File: src/rtl/uart_tx_arbiter.sv
// Round-robin arbiter that shares one uart_tx between NUM_REQ byte producers.
// It issues one byte at a time and waits for the transmitter's TC flag to fall and rise again.
module uart_tx_arbiter #(
    parameter int NUM_REQ = 4,
    parameter int TIMEOUT = 15
) (
    input  logic                 clk,
    input  logic                 reset_bar,
    input  logic [NUM_REQ-1:0]   req,
    input  logic [8*NUM_REQ-1:0] req_data,
    output logic [NUM_REQ-1:0]   grant_ack,
    output logic [7:0]           tx_data,
    output logic                 tx_write_enable,
    input  logic                 tx_complete,
    output logic                 busy,
    output logic                 timeout_err
);

    localparam int PW = (NUM_REQ > 1) ? $clog2(NUM_REQ) : 1;
    localparam int IW = PW + 1;

    typedef enum logic [1:0] {IDLE, WAIT_LOW, WAIT_HIGH} state_t;

    state_t        state;
    logic [PW-1:0] ptr;
    logic [7:0]    count;

    logic          found;
    logic [PW-1:0] winner;
    logic [PW-1:0] winner_next;
    logic [IW-1:0] idx;

    // Scan downward in offset so the requester closest to ptr wins last.
    always_comb begin
        found  = 1'b0;
        winner = '0;
        idx    = '0;
        for (int i = NUM_REQ - 1; i >= 0; i--) begin
            idx = {1'b0, ptr} + IW'(i);
            if (idx >= IW'(NUM_REQ))
                idx = idx - IW'(NUM_REQ);
            if (req[idx[PW-1:0]]) begin
                found  = 1'b1;
                winner = idx[PW-1:0];
            end
        end
        winner_next = (winner == PW'(NUM_REQ - 1)) ? '0 : winner + PW'(1);
    end

    always_ff @(posedge clk or negedge reset_bar) begin
        if (!reset_bar) begin
            state           <= IDLE;
            ptr             <= '0;
            count           <= '0;
            tx_data         <= 8'h00;
            tx_write_enable <= 1'b0;
            grant_ack       <= '0;
            timeout_err     <= 1'b0;
        end else begin
            tx_write_enable <= 1'b0;
            grant_ack       <= '0;
            timeout_err     <= 1'b0;
            case (state)
                IDLE: begin
                    if (tx_complete && found) begin
                        tx_data         <= req_data[int'(winner)*8 +: 8];
                        tx_write_enable <= 1'b1;
                        grant_ack       <= NUM_REQ'(1) << winner;
                        ptr             <= winner_next;
                        count           <= 8'd0;
                        state           <= WAIT_LOW;
                    end
                end
                WAIT_LOW: begin
                    // Give up if the transmitter never reports that it started shifting.
                    if (!tx_complete) begin
                        state <= WAIT_HIGH;
                    end else if (count == 8'(TIMEOUT)) begin
                        timeout_err <= 1'b1;
                        state       <= IDLE;
                    end else begin
                        count <= count + 8'd1;
                    end
                end
                WAIT_HIGH: begin
                    if (tx_complete)
                        state <= IDLE;
                end
                default: state <= IDLE;
            endcase
        end
    end

    assign busy = (state != IDLE);

endmodule

File: config.mk
export PLATFORM = ihp-sg13g2
export DESIGN_NAME = uart_tx_arbiter
export DESIGN_NICKNAME = d
export VERILOG_FILES = /design/src/rtl/uart_tx_arbiter.sv
export SDC_FILE = /design/constraint.sdc
export NUM_CORES = 1
export LEC_CHECK = 0
export BUFFER_PORTS_ARGS = -buffer_cell sg13g2_buf_2
export CAP_MARGIN = 10
export CORE_MARGIN = 22
export CORE_UTILIZATION = 30
export DETAILED_ROUTE_END_ITERATION = 8
export PLACE_DENSITY_LB_ADDON = 0.08
export SLEW_MARGIN = 10
export SYNTH_ARGS = -nofsm -noshare
export SYNTH_HDL_FRONTEND = slang
export SYNTH_SLANG_ARGS = --single-unit
File: constraint.sdc
create_clock -name clk -period 1 [get_ports clk]
set_input_delay 0.15 -clock clk [delete_from_list [all_inputs] [get_ports clk]]
set_output_delay 0.15 -clock clk [all_outputs]
set_load 0.02 [all_outputs]
==> summary.md, run 1 <==
| Metric | Value |
|---|---|
| Clock Tree Buf Depth | 2 |
| Total die area | 18100 um^2 |
| CP delay by family, top | buffers and inverters |
| Clk sinks | 26 |
| Pwr Density | 1130 nW/um^2 |
| Sequential Power Share | 51.3% |
| Tcrit/Tclk final | 113% |
| Post-Syn Area | 2460 um^2 |
| Final design utilization | 43.5% |
| HP Start | tx_complete |
| Pre-CTS worst setup slack | -154 ps |
| Core box area | 7850 um^2 |
| Largest net degree at the start of global routing | 9 |
| Post-Layout Cell Count | 237 |
| CP cell instances | nor2b_2, a221oi_1, buf_2, buf_8, mux2_1, a22oi_1, nand2_1 |
| Final Slew Violations | 0 |
| DRC Markers | 0 |
| Synthesis-stage register bit count | 26 |
| Chip Width | 134 um |
| WP depth | 7 |
| Crit Path Category | flip-flop to flip-flop |
| Ant. Diodes | 0 |
| FF-to-FF End | tx_data[0]$_DFFE_PN0P_ |
| Failing checks | setup timing |
| Area Growth Syn to Fin | 38.9% |
| CTS tree | built |
| Effective utilization at floorplan | 31.3% |
| Share of cells above drive strength 1 | 37.1% |
| CP Max Fanout | 7 |
| Mapped Nets | 173 |
| Total gr overflow | 0 |
| Port bufs | 53 |
| DR WL Metal4 | 120 um |
| DRT Metal2 WL | 3140 um |
| Max-fanout violation count | 0 |
| I/O Pins | 54 |
| Setup crit end | tx_data[0]$_DFFE_PN0P_ |
| H-tree levels | 2 |
| Max_cap viols | 0 |
| Worst clock skew | 5.95 ps |
| VDD IR-drop max | 5.22 mV |
| Max-slew headroom | 90.2% |
| DP Wirelength | 4900 um |
| CP peak stage delay | 210 ps |
| Post-synthesis average cell area | 18.3 um^2 |
| CP bufs+invs | 2 |
| Final Instance Area | 3410 um^2 |
| Reg2Reg Launch Point | ptr[1]$_DFFE_PN0P_ |
| CP Capture Type | flip-flop |
| First-pass GRT wire length | 9110 um |
| Netlist cell types | 25 |
| Setup-failing EPs final | 14 |
| Post-Place Cells | 219 |
| Comb pwr share | 37.3% |
| CP startpoint | ptr[1]$_DFFE_PN0P_ |
| Period minus WS final | 1130 ps |
| Vias/cell | 5.40 |
| Routed wl Metal3 | 2760 um |
| Initial drt markers | 51 |
| Post-DR wirelength/cell | 25.4 um |
| Syn. warnings | 1 |
| Worst Path Arrival | 1220 ps |
| Reg-to-reg slack, setup | -130 ps |
| Placed Area | 3190 um^2 |
| Power share of the clock group | 11.4% |
| Sequential-to-total area share from yosys stat | 51.9% |
| Net switching power | 0.00103 W |
| Layout net count | 275 |
| GP Congestion | 0.565 |
| Drt first pass iters | 4 |
| Reg clk slew, reported paths | 50 ps |
| Slowest cell on crit path | dfrbpq_2 |
| Final Hold Vio Count | 0 |
| CTS Buf Count | 5 |
| WL final | 6010 um |
| Post-route ant nets | 0 |
| RSZ-0062 raised after global routing | true |
| Root Buffer | buf_4 |
| R2R cell count | 7 |
| Die height | 134 um |
| Commonest non-fill, non-tap cell in the layout | buf_2 |
| # Taps | 0 |
| Core Rows | 23 |
| Static leakage | 297 nW |
| Internal | 0.00282 W |
| Most frequent cells in the layout | 63 x buf_2, 35 x buf_1, 20 x nand2_1, 20 x dfrbpq_1, 16 x mux2_1 |
| Post-CTS Hold Buffers | 0 |
| Crit start category | flip-flop |
| Hold Crit Class | input port to flip-flop |
| Switching portion of total power | 26.8% |
| Gr usage total | 4.71% |
| Least-Margin Pin Slew | 245 ps |
| Via count | 1280 |
| Status | finished, violations left |
| Post-Syn Instances | 134 |
| CP required | 1080 ps |
| Worst skew pair latency | 200 ps |
| Number of global-route vias before repair | 1378 |
| Post-route setup slack | -131 ps |
| Fmax | 0.884 GHz |
| Antenna violations before repair | 0 |
cell families (layout without fill, tap and decap cells):
group / count (synthesis) / count (layout) / synth area share [%]
AOI/OAI and AO/OA: 21 / 21 / 8.78
muxes: 16 / 16 / 11.8
buffers and inverters: 8 / 111 / 3.99
and+or+nand+nor: 57 / 57 / 20.0
DFF: 26 / 26 / 51.9
xor gates and xnor gates: 6 / 6 / 3.55
cell type report:
type                            instances  area, um^2
Inverter                                2        10.9
Clock buffer                            6        79.8
Multi-Input combinational cell        100        1110
Clock inverter                          2        10.9
Timing Repair Buffer                  101         913
Sequential cell                        26        1280
Fill cell                             490        4430
through the flow:
stage	total power [W]	setup TNS [ps]	hold WS, ps
after global routing	0.00408	-2700	84.8
after floorplan	0.00282	-389	206
final	0.00385	-1160	82.7
after detailed placement	0.00336	-1460	288
after CTS	0.00384	-1230	72.2
after global placement	0.00333	-1330	283
flip-flops by register name (all words and copies together) (netlist names):
name and count:
timeout_err 1, state 2, ptr 2, count 8, tx_data 8, tx_write_enable 1, grant_ack 4
worst min-delay path by stage:
| stage | end | slack (ps) | cells past startpoint |
|---|---|---|---|
| finish | state[1]$_DFFE_PN0P_ | 80 | 2 |
| detailed placement | state[1]$_DFFE_PN0P_ | 290 | 2 |
| global route | state[1]$_DFFE_PN0P_ | 80 | 2 |
| global placement | state[1]$_DFFE_PN0P_ | 280 | 2 |
| floorplan | state[1]$_DFFE_PN0P_ | 210 | 1 |
| CTS | state[1]$_DFFE_PN0P_ | 70 | 2 |
Yosys cell counts:
cell,n,area [um^2]
xnor2_1,2,29.0
or4_1,2,29.0
nor2_2,1,10.9
buf_1,1,7.26
buf_2,2,18.1
dfrbpq_1,26,1270
buf_4,1,14.5
or2_1,1,9.07
nand2_1,21,152
nor2_1,11,79.8
nor3_1,1,9.07
nand4_1,1,10.9
o21ai_1,8,72.6
nor2b_2,2,25.4
a22oi_1,8,86.8
xor2_1,4,58.1
mux2_1,16,290
nand2b_1,3,27.2
nand3_1,7,63.5
nand3b_1,3,38.1
buf_8,2,47.2
and2_1,4,36.3
a21oi_1,3,27.2
a221oi_1,2,29.0
inv_1,2,10.9
what timing repair did:
action	in CTS	in global routing
setup endpoints to repair	16	22
cloned	0	0
setup buffers	3	9
gates resized for setup	7	12
pin swaps	9	14
power by group through the flow:
stage	clock (W)	sequential [W]	combinational (W)
after floorplan	0	0.00208	0.000739
after global placement	0	0.00199	0.00134
after detailed placement	0	0.00199	0.00137
after CTS	0.000456	0.00197	0.00141
after global routing	0.000498	0.00201	0.00158
final	0.000439	0.00198	0.00144
metal layers:
| layer | GRT usage [%] | share of wire [%] | vias up |
|---|---|---|---|
| Metal1 | - | - | 697 |
| Metal2 | 11.5 | 52 | 563 |
| Metal3 | 7.48 | 46 | 20 |
| Metal4 | 0.398 | 2.0 | 0 |
| Metal5 | 0 | 0 | - |
(Power assumes the default switching activity.)
==> inputs of run 2 (changes only) <==
==> constraint.sdc (replaced) <==
create_clock -name clk -period 1 [get_ports clk]
set_input_delay 0.25 -clock clk [delete_from_list [all_inputs] [get_ports clk]]
set_output_delay 0.25 -clock clk [all_outputs]
set_load 0.02 [all_outputs]
==> run 2 against run 1 <==
The run still ends with setup timing unresolved. Maximum frequency is 1.7% lower. Sequential power hardly changed. Register-to-register slack worse by 20 ps. Design area is 0.21% lower. Critical path depth is 2 higher. Utilization is 0.093 points lower. Critical path type unchanged. Highest routed layer unchanged.
==> summary.md, run 2 (synthesis gave the netlist of run 1 again) <==
| Metric | Value |
|---|---|
| Vias/cell | 5.30 (-1.9%) |
| Fmax | 0.869 GHz (-1.7%) |
| Post-CTS Hold Buffers | 0 (unchanged) |
| Post-DR wirelength/cell | 24.8 um (-2.1%) |
| Status | finished, violations left |
| Failing checks | setup timing |
| DRC Markers | 0 (unchanged) |
| Max_cap viols | 0 (unchanged) |
| Crit start category | flip-flop |
| Least-Margin Pin Slew | 178 ps (-66.7 ps) |
| CTS Buf Count | 5 (unchanged) |
| Worst clock skew | 7.30 ps (+1.34 ps) |
| CP peak stage delay | 210 ps (about the same) |
| Register Area | 1280 um^2 (-0.14%) |
| DP Wirelength | 4810 um (-1.9%) |
| Layout net count | 272 (-1.1%) |
| Post-Layout Cell Count | 234 (-1.3%) |
| Static leakage | 297 nW (+0.20%) |
| RSZ-0062 raised after global routing | true |
| GP Congestion | 0.560 (-1.0%) |
| Max-slew headroom | 92.9% (+2.7 points) |
| Worst path most repeated cell | buf_1 |
| Port bufs | 53 (unchanged) |
| CP required | 1090 ps (about the same) |
| Reg clk slew, reported paths | 50 ps (about the same) |
| Root Buffer | buf_4 |
| Worst skew pair latency | 200 ps (about the same) |
| Pwr Density | 1130 nW/um^2 (about the same) |
| Clock Tree Buf Depth | 2 (unchanged) |
| Crit Path Category | flip-flop to flip-flop |
| Core box area | 7850 um^2 (unchanged) |
| Final Hold Vio Count | 0 (unchanged) |
| CP Capture Type | flip-flop |
| Gr usage total | 4.57% (-0.14 points) |
| Drt first pass iters | 4 (unchanged) |
| Area Growth Syn to Fin | 38.6% |
| Pre-CTS worst setup slack | -315 ps (-161 ps) |
| First-pass GRT wire length | 8850 um (-2.9%) |
| Chip Width | 134 um (unchanged) |
| Tcrit/Tclk final | 115% (+2.0 points) |
| Ant. Diodes | 0 (unchanged) |
| Slowest cell on crit path | dfrbpq_2 |
| VDD IR-drop max | 7.70 mV (+48%) |
| WL final | 5810 um (-3.4%) |
| Worst Path Arrival | 1240 ps (+20 ps) |
| Share of cells above drive strength 1 | 38.0% (+0.90 points) |
| Effective utilization at floorplan | 31.3% (unchanged) |
| CTS tree | built |
| CP Max Fanout | 8 (+1) |
| FILL cells | 488 (-0.41%) |
| Core Rows | 23 (unchanged) |
| Post-route ant nets | 0 (unchanged) |
| Antenna violations before repair | 0 (unchanged) |
| Die height | 134 um (unchanged) |
| Most frequent cells in the layout | 63 x buf_2, 31 x buf_1, 21 x dfrbpq_1 |
| Post-Place Cells | 221 (+0.91%) |
| Total gr overflow | 0 (unchanged) |
| CP cell instances | buf_1, nor2b_2, a221oi_1, buf_2, buf_8, buf_1, mux2_1, nand2_2, nand2_1 |
| H-tree levels | 2 (unchanged) |
| Setup-failing EPs final | 12 (-2) |
| I/O Pins | 54 (unchanged) |
| Number of global-route vias before repair | 1355 (-1.7%) |
| Initial drt markers | 35 (-31%) |
| Multi-input logic area | 1110 um^2 (unchanged) |
| Post-route setup slack | -151 ps (-19.6 ps) |
| Via count | 1240 (-3.1%) |
| Largest net degree at the start of global routing | 9 (unchanged) |
| Total die area | 18100 um^2 (unchanged) |
| Max-fanout violation count | 0 (unchanged) |
| Commonest non-fill, non-tap cell in the layout | buf_2 |
| Biggest regs | count x8, tx_data x8, grant_ack x4 |
| # Taps | 0 (unchanged) |
| Final Slew Violations | 0 (unchanged) |
| Hold Crit Class | input port to flip-flop |
| Period minus WS final | 1150 ps (+19.6 ps) |
| Clk sinks | 26 (unchanged) |
[run 2: changes by cell type in the layout (fill, tap and decap cells not counted)]
cell and change:
a21oi_1 +2, a21oi_2 -2, dfrbpq_1 +1, buf_8 +1
buf_1 -4, nand2_1 -2, nor2_2 +1, dfrbpq_2 -1
nor2_1 -1, nand2_2 +2
[run 2: repair_timing]
action	4_1_cts	5_1_grt
resized for setup	5	11
setup buffers	1	4
pin swaps	5	11
gates cloned	0	0
setup endpoints to repair	13	21
[run 2: metrics by stage]
step | hold WS (ps) | total power [W] | util, % | setup TNS, ps | cell area, um^2
after floorplan | 282 | 0.00283 | - | -692 | 2490
after global placement | 303 | 0.00333 | 41.3 | -3560 | 3240
after detailed placement | 311 | 0.00337 | 41.3 | -3950 | 3240
after CTS | 171 | 0.00383 | 42.7 | -1230 | 3350
after global routing | 177 | 0.00407 | 43.4 | -2690 | 3410
final | 179 | 0.00384 | 43.4 | -1330 | 3410
[run 2: final timing paths]
| check | startpoint | endpoint | slack (ps) | cells after the start |
|---|---|---|---|---|
| max in group asynchronous | reset_bar | grant_ack[0]$_DFF_PN0_ | 430 | 2 |
| min in group asynchronous | reset_bar | tx_data[4]$_DFFE_PN0P_ | 320 | 1 |
| worst min-delay path | tx_complete | state[1]$_DFFE_PN0P_ | 180 | 2 |
| worst max-delay path | ptr[0]$_DFFE_PN0P_ | tx_data[5]$_DFFE_PN0P_ | -150 | 9 |
| worst max register to register | ptr[0]$_DFFE_PN0P_ | tx_data[5]$_DFFE_PN0P_ | -150 | 9 |
| worst min register to register | count[6]$_DFFE_PN0P_ | count[6]$_DFFE_PN0P_ | 320 | 1 |
[run 2: critical path, delay by kind of cell (launching register included)]
family,cells,cell delay [ps]
flops,1,210
simple gates,3,110
mux,1,170
buf+inv,4,390
compound gates,1,170
[run 2: power by group]
group	switching (W)	internal, W
logic	0.000688	0.000747
registers	0.000123	0.00185
clock network	0.000232	0.000202
[run 2: cell type report]
class	instances	area share [%]
Inverter	2	0.320
Timing Repair Buffer	98	26.6
Sequential cell	26	37.7
Clock buffer	6	2.34
Multi-Input combinational cell	100	32.7
Clock inverter	2	0.320
[run 2: metal layers]
| layer | vias up | wire [um] | global-route usage [%] | part of all wire, % |
|---|---|---|---|---|
| Metal1 | 683 | - | - | - |
| Metal4 | 0 | 68 | 0 | 1.2 |
| Metal2 | 545 | 3250 | 12.0 | 56 |
| Metal3 | 12 | 2490 | 6.96 | 43 |
| Metal5 | - | 0 | 0 | 0 |
==> inputs of run 3 (changes only) <==
==> constraint.sdc (replaced) <==
create_clock -name clk -period 1.4 [get_ports clk]
set_input_delay 0.35 -clock clk [delete_from_list [all_inputs] [get_ports clk]]
set_output_delay 0.35 -clock clk [all_outputs]
set_load 0.02 [all_outputs]
==> run 3 against run 2 <==
Routed wire length is 3.0% lower. Largest power group unchanged. Setup slack better by 290 ps. Critical path type unchanged. Via count shrank 6.5%. Critical path depth shrank 1. Utilization shrank 3.7 points. Count of clock-buffer cells in the layout down 1. Non-clock buffer count fell by 27. Clock skew decreased by 1.2 ps. Sequential cell count did not move. The flow now finishes without violations.
==> summary.md, run 3 (synthesis gave the netlist of run 1 again) <==
| Metric | Value |
|---|---|
| R2R cell count | 8 (-1) |
| Post-route ant nets | 0 (unchanged) |
| Total die area | 18100 um^2 (unchanged) |
| Post-CTS Setup Bufs | 0 (-1) |
| Effective utilization at floorplan | 31.3% (unchanged) |
| Static leakage | 310 nW (+4.2%) |
| Ant. Diodes | 0 (unchanged) |
| CP required | 1490 ps (+400 ps) |
| Layout net count | 245 (-9.9%) |
| Initial drt markers | 33 (-5.7%) |
| Worst hold endpoint | state[1]$_DFFE_PN0P_ |
| FF-to-FF End | tx_data[0]$_DFFE_PN0P_ |
| Final design utilization | 39.8% (-3.7 points) |
| Commonest non-fill, non-tap cell in the layout | buf_2 |
| Post-CTS Resized | 0 (-5) |
| Period minus WS final | 1270 ps (+114 ps) |
| Most frequent cells in the layout | 56 x buf_2, 26 x dfrbpq_1, 21 x nand2_1 |
| Max-fanout violation count | 0 (unchanged) |
| Least-Margin Pin Slew | 253 ps (+74.8 ps) |
| # Taps | 0 (unchanged) |
| Core box area | 7850 um^2 (unchanged) |
| Worst clock skew | 6.09 ps (-1.21 ps) |
| Post-CTS Hold Buffers | 0 (unchanged) |
| Worst skew pair latency | 200 ps (about the same) |
| Share of cells above drive strength 1 | 32.5% (-5.5 points) |
| CP Capture Type | flip-flop |
| Total gr overflow | 0 (unchanged) |
| DRT Metal2 WL | 2940 um (-9.5%) |
| Biggest regs | count x8, tx_data x8, grant_ack x4 |
| RSZ-0062 raised after global routing | false |
| H-tree levels | 2 (unchanged) |
| Slowest cell on crit path | dfrbpq_1 |
| Post-DR wirelength/cell | 27.4 um (+10%) |
| Final Hold Vio Count | 0 (unchanged) |
| Gr usage total | 4.38% (-0.19 points) |
| Max-slew headroom | 89.9% (-3.0 points) |
| Max_cap viols | 0 (unchanged) |
| Final Slew Violations | 0 (unchanged) |
| CP cell instances | nand2b_1, a21oi_1, a221oi_1, buf_2, buf_1, mux2_1, a22oi_1, nand2_1 |
| Port bufs | 53 (unchanged) |
| HP Start | tx_complete |
| Reg2Reg Launch Point | ptr[1]$_DFFE_PN0P_ |
| Hold path depth | 2 (unchanged) |
| CP Max Fanout | 8 (unchanged) |
| CP peak stage delay | 270 ps (+60 ps) |
| Crit start category | flip-flop |
| Reg-to-reg slack, setup | 130 ps (+290 ps) |
| DP Wirelength | 4560 um (-5.2%) |
| Die height | 134 um (unchanged) |
| DR WL Metal4 | 34 um (-50%) |
| GP Congestion | 0.544 (-2.8%) |
| Tcrit/Tclk final | 90.4% (-25 points) |
| CTS Buf Count | 5 (unchanged) |
| Root Buffer | buf_4 |
| Hold Crit Class | input port to flip-flop |
| WL final | 5640 um (-3.0%) |
| Antenna violations before repair | 0 (unchanged) |
| Number of global-route vias before repair | 1290 (-4.8%) |
| Clock Tree Buf Depth | 2 (unchanged) |
| Area Growth Syn to Fin | 27.0% |
| Setup-failing EPs final | 0 (-12) |
| CP bufs+invs | 2 (-2) |
| Status | complete, no violations |
| First-pass GRT wire length | 8450 um (-4.5%) |
| Core Rows | 23 (unchanged) |
| Largest net degree at the start of global routing | 9 (unchanged) |
| Via count | 1159 (-6.5%) |
| CTS tree | built |
| Chip Width | 134 um (unchanged) |
| I/O Pins | 54 (unchanged) |
| Setup TNS Final | 0 ps (+1330 ps) |
| Vias/cell | 5.63 (+6.2%) |
| Clk sinks | 26 (unchanged) |
| Worst Path Arrival | 1350 ps (+110 ps) |
| CP delay by family, top | flip-flops |
| Drt first pass iters | 4 (unchanged) |
| DRC Markers | 0 (unchanged) |
| Reg clk slew, reported paths | 50 ps (about the same) |
| VDD IR-drop max | 5.66 mV (-27%) |
| Pwr Density | 835 nW/um^2 (-26%) |
| Fmax | 0.790 GHz (-9.0%) |
| Crit Path Category | flip-flop to flip-flop |
| Routed wl Metal3 | 2660 um (+6.7%) |
-- run 3: cell count changes in the layout (fill, tap and decap cells not counted) --
cell | before | now
nor2_2 | 4 | 1
dfrbpq_2 | 5 | 0
and2_1 | 3 | 4
and2_2 | 1 | 0
a21oi_2 | 1 | 0
buf_8 | 5 | 3
buf_2 | 63 | 56
nand2_2 | 3 | 0
buf_1 | 31 | 12
nand2_1 | 18 | 21
nor2_1 | 8 | 11
dfrbpq_1 | 21 | 26
a21oi_1 | 2 | 3
-- run 3: layout make-up --
| cell class | count | area, um^2 |
|---|---|---|
| clock buffers | 5 | 72.6 |
| clock inverters | 2 | 10.9 |
| fillers | 510 | 4730 |
| inverters | 2 | 10.9 |
| multi-input cells | 100 | 1090 |
| flip-flops and latches | 26 | 1270 |
| repair buffers | 71 | 666 |
-- run 3: routing by layer --
layer   up-vias  part of all wire (%)  GRT usage, %
Metal2      521                    52          10.5
Metal5        -                     0             0
Metal4        0                  0.60             0
Metal1      630                     -             -
Metal3        8                    47          7.42
-- run 3: power by group --
part | switching, W | total (W) | internal [W]
Sequential | 0.0000974 | 0.00141 | 0.00131
Combinational | 0.000443 | 0.000893 | 0.000450
Clock | 0.000163 | 0.000299 | 0.000137
Total | 0.000704 | 0.00260 | 0.00190
-- run 3: per-stage QoR --
step	worst slack (ps)	instances	hold WS, ps	instance area, um^2	total power, W
after floorplan	179	134	282	2460	0.00199
after global placement	-0.364	199	300	3040	0.00232
after detailed placement	-29.1	199	311	3040	0.00234
after CTS	127	206	280	3120	0.00264
after global routing	43.2	206	284	3120	0.00275
final	135	206	286	3120	0.00260
-- run 3: how the worst max path moves through the flow --
stage / startpoint / end / depth (start not counted) / slack, ps
final: ptr[1]$_DFFE_PN0P_ / tx_data[0]$_DFFE_PN0P_ / 8 / 130
after detailed placement: req[3] / tx_data[0]$_DFFE_PN0P_ / 9 / -30
after floorplan: req[3] / tx_data[2]$_DFFE_PN0P_ / 8 / 180
after global routing: ptr[1]$_DFFE_PN0P_ / tx_data[5]$_DFFE_PN0P_ / 8 / 40
after CTS: ptr[1]$_DFFE_PN0P_ / grant_ack[2]$_DFF_PN0_ / 6 / 130
after global placement: req[3] / tx_data[4]$_DFFE_PN0P_ / 9 / -0.4
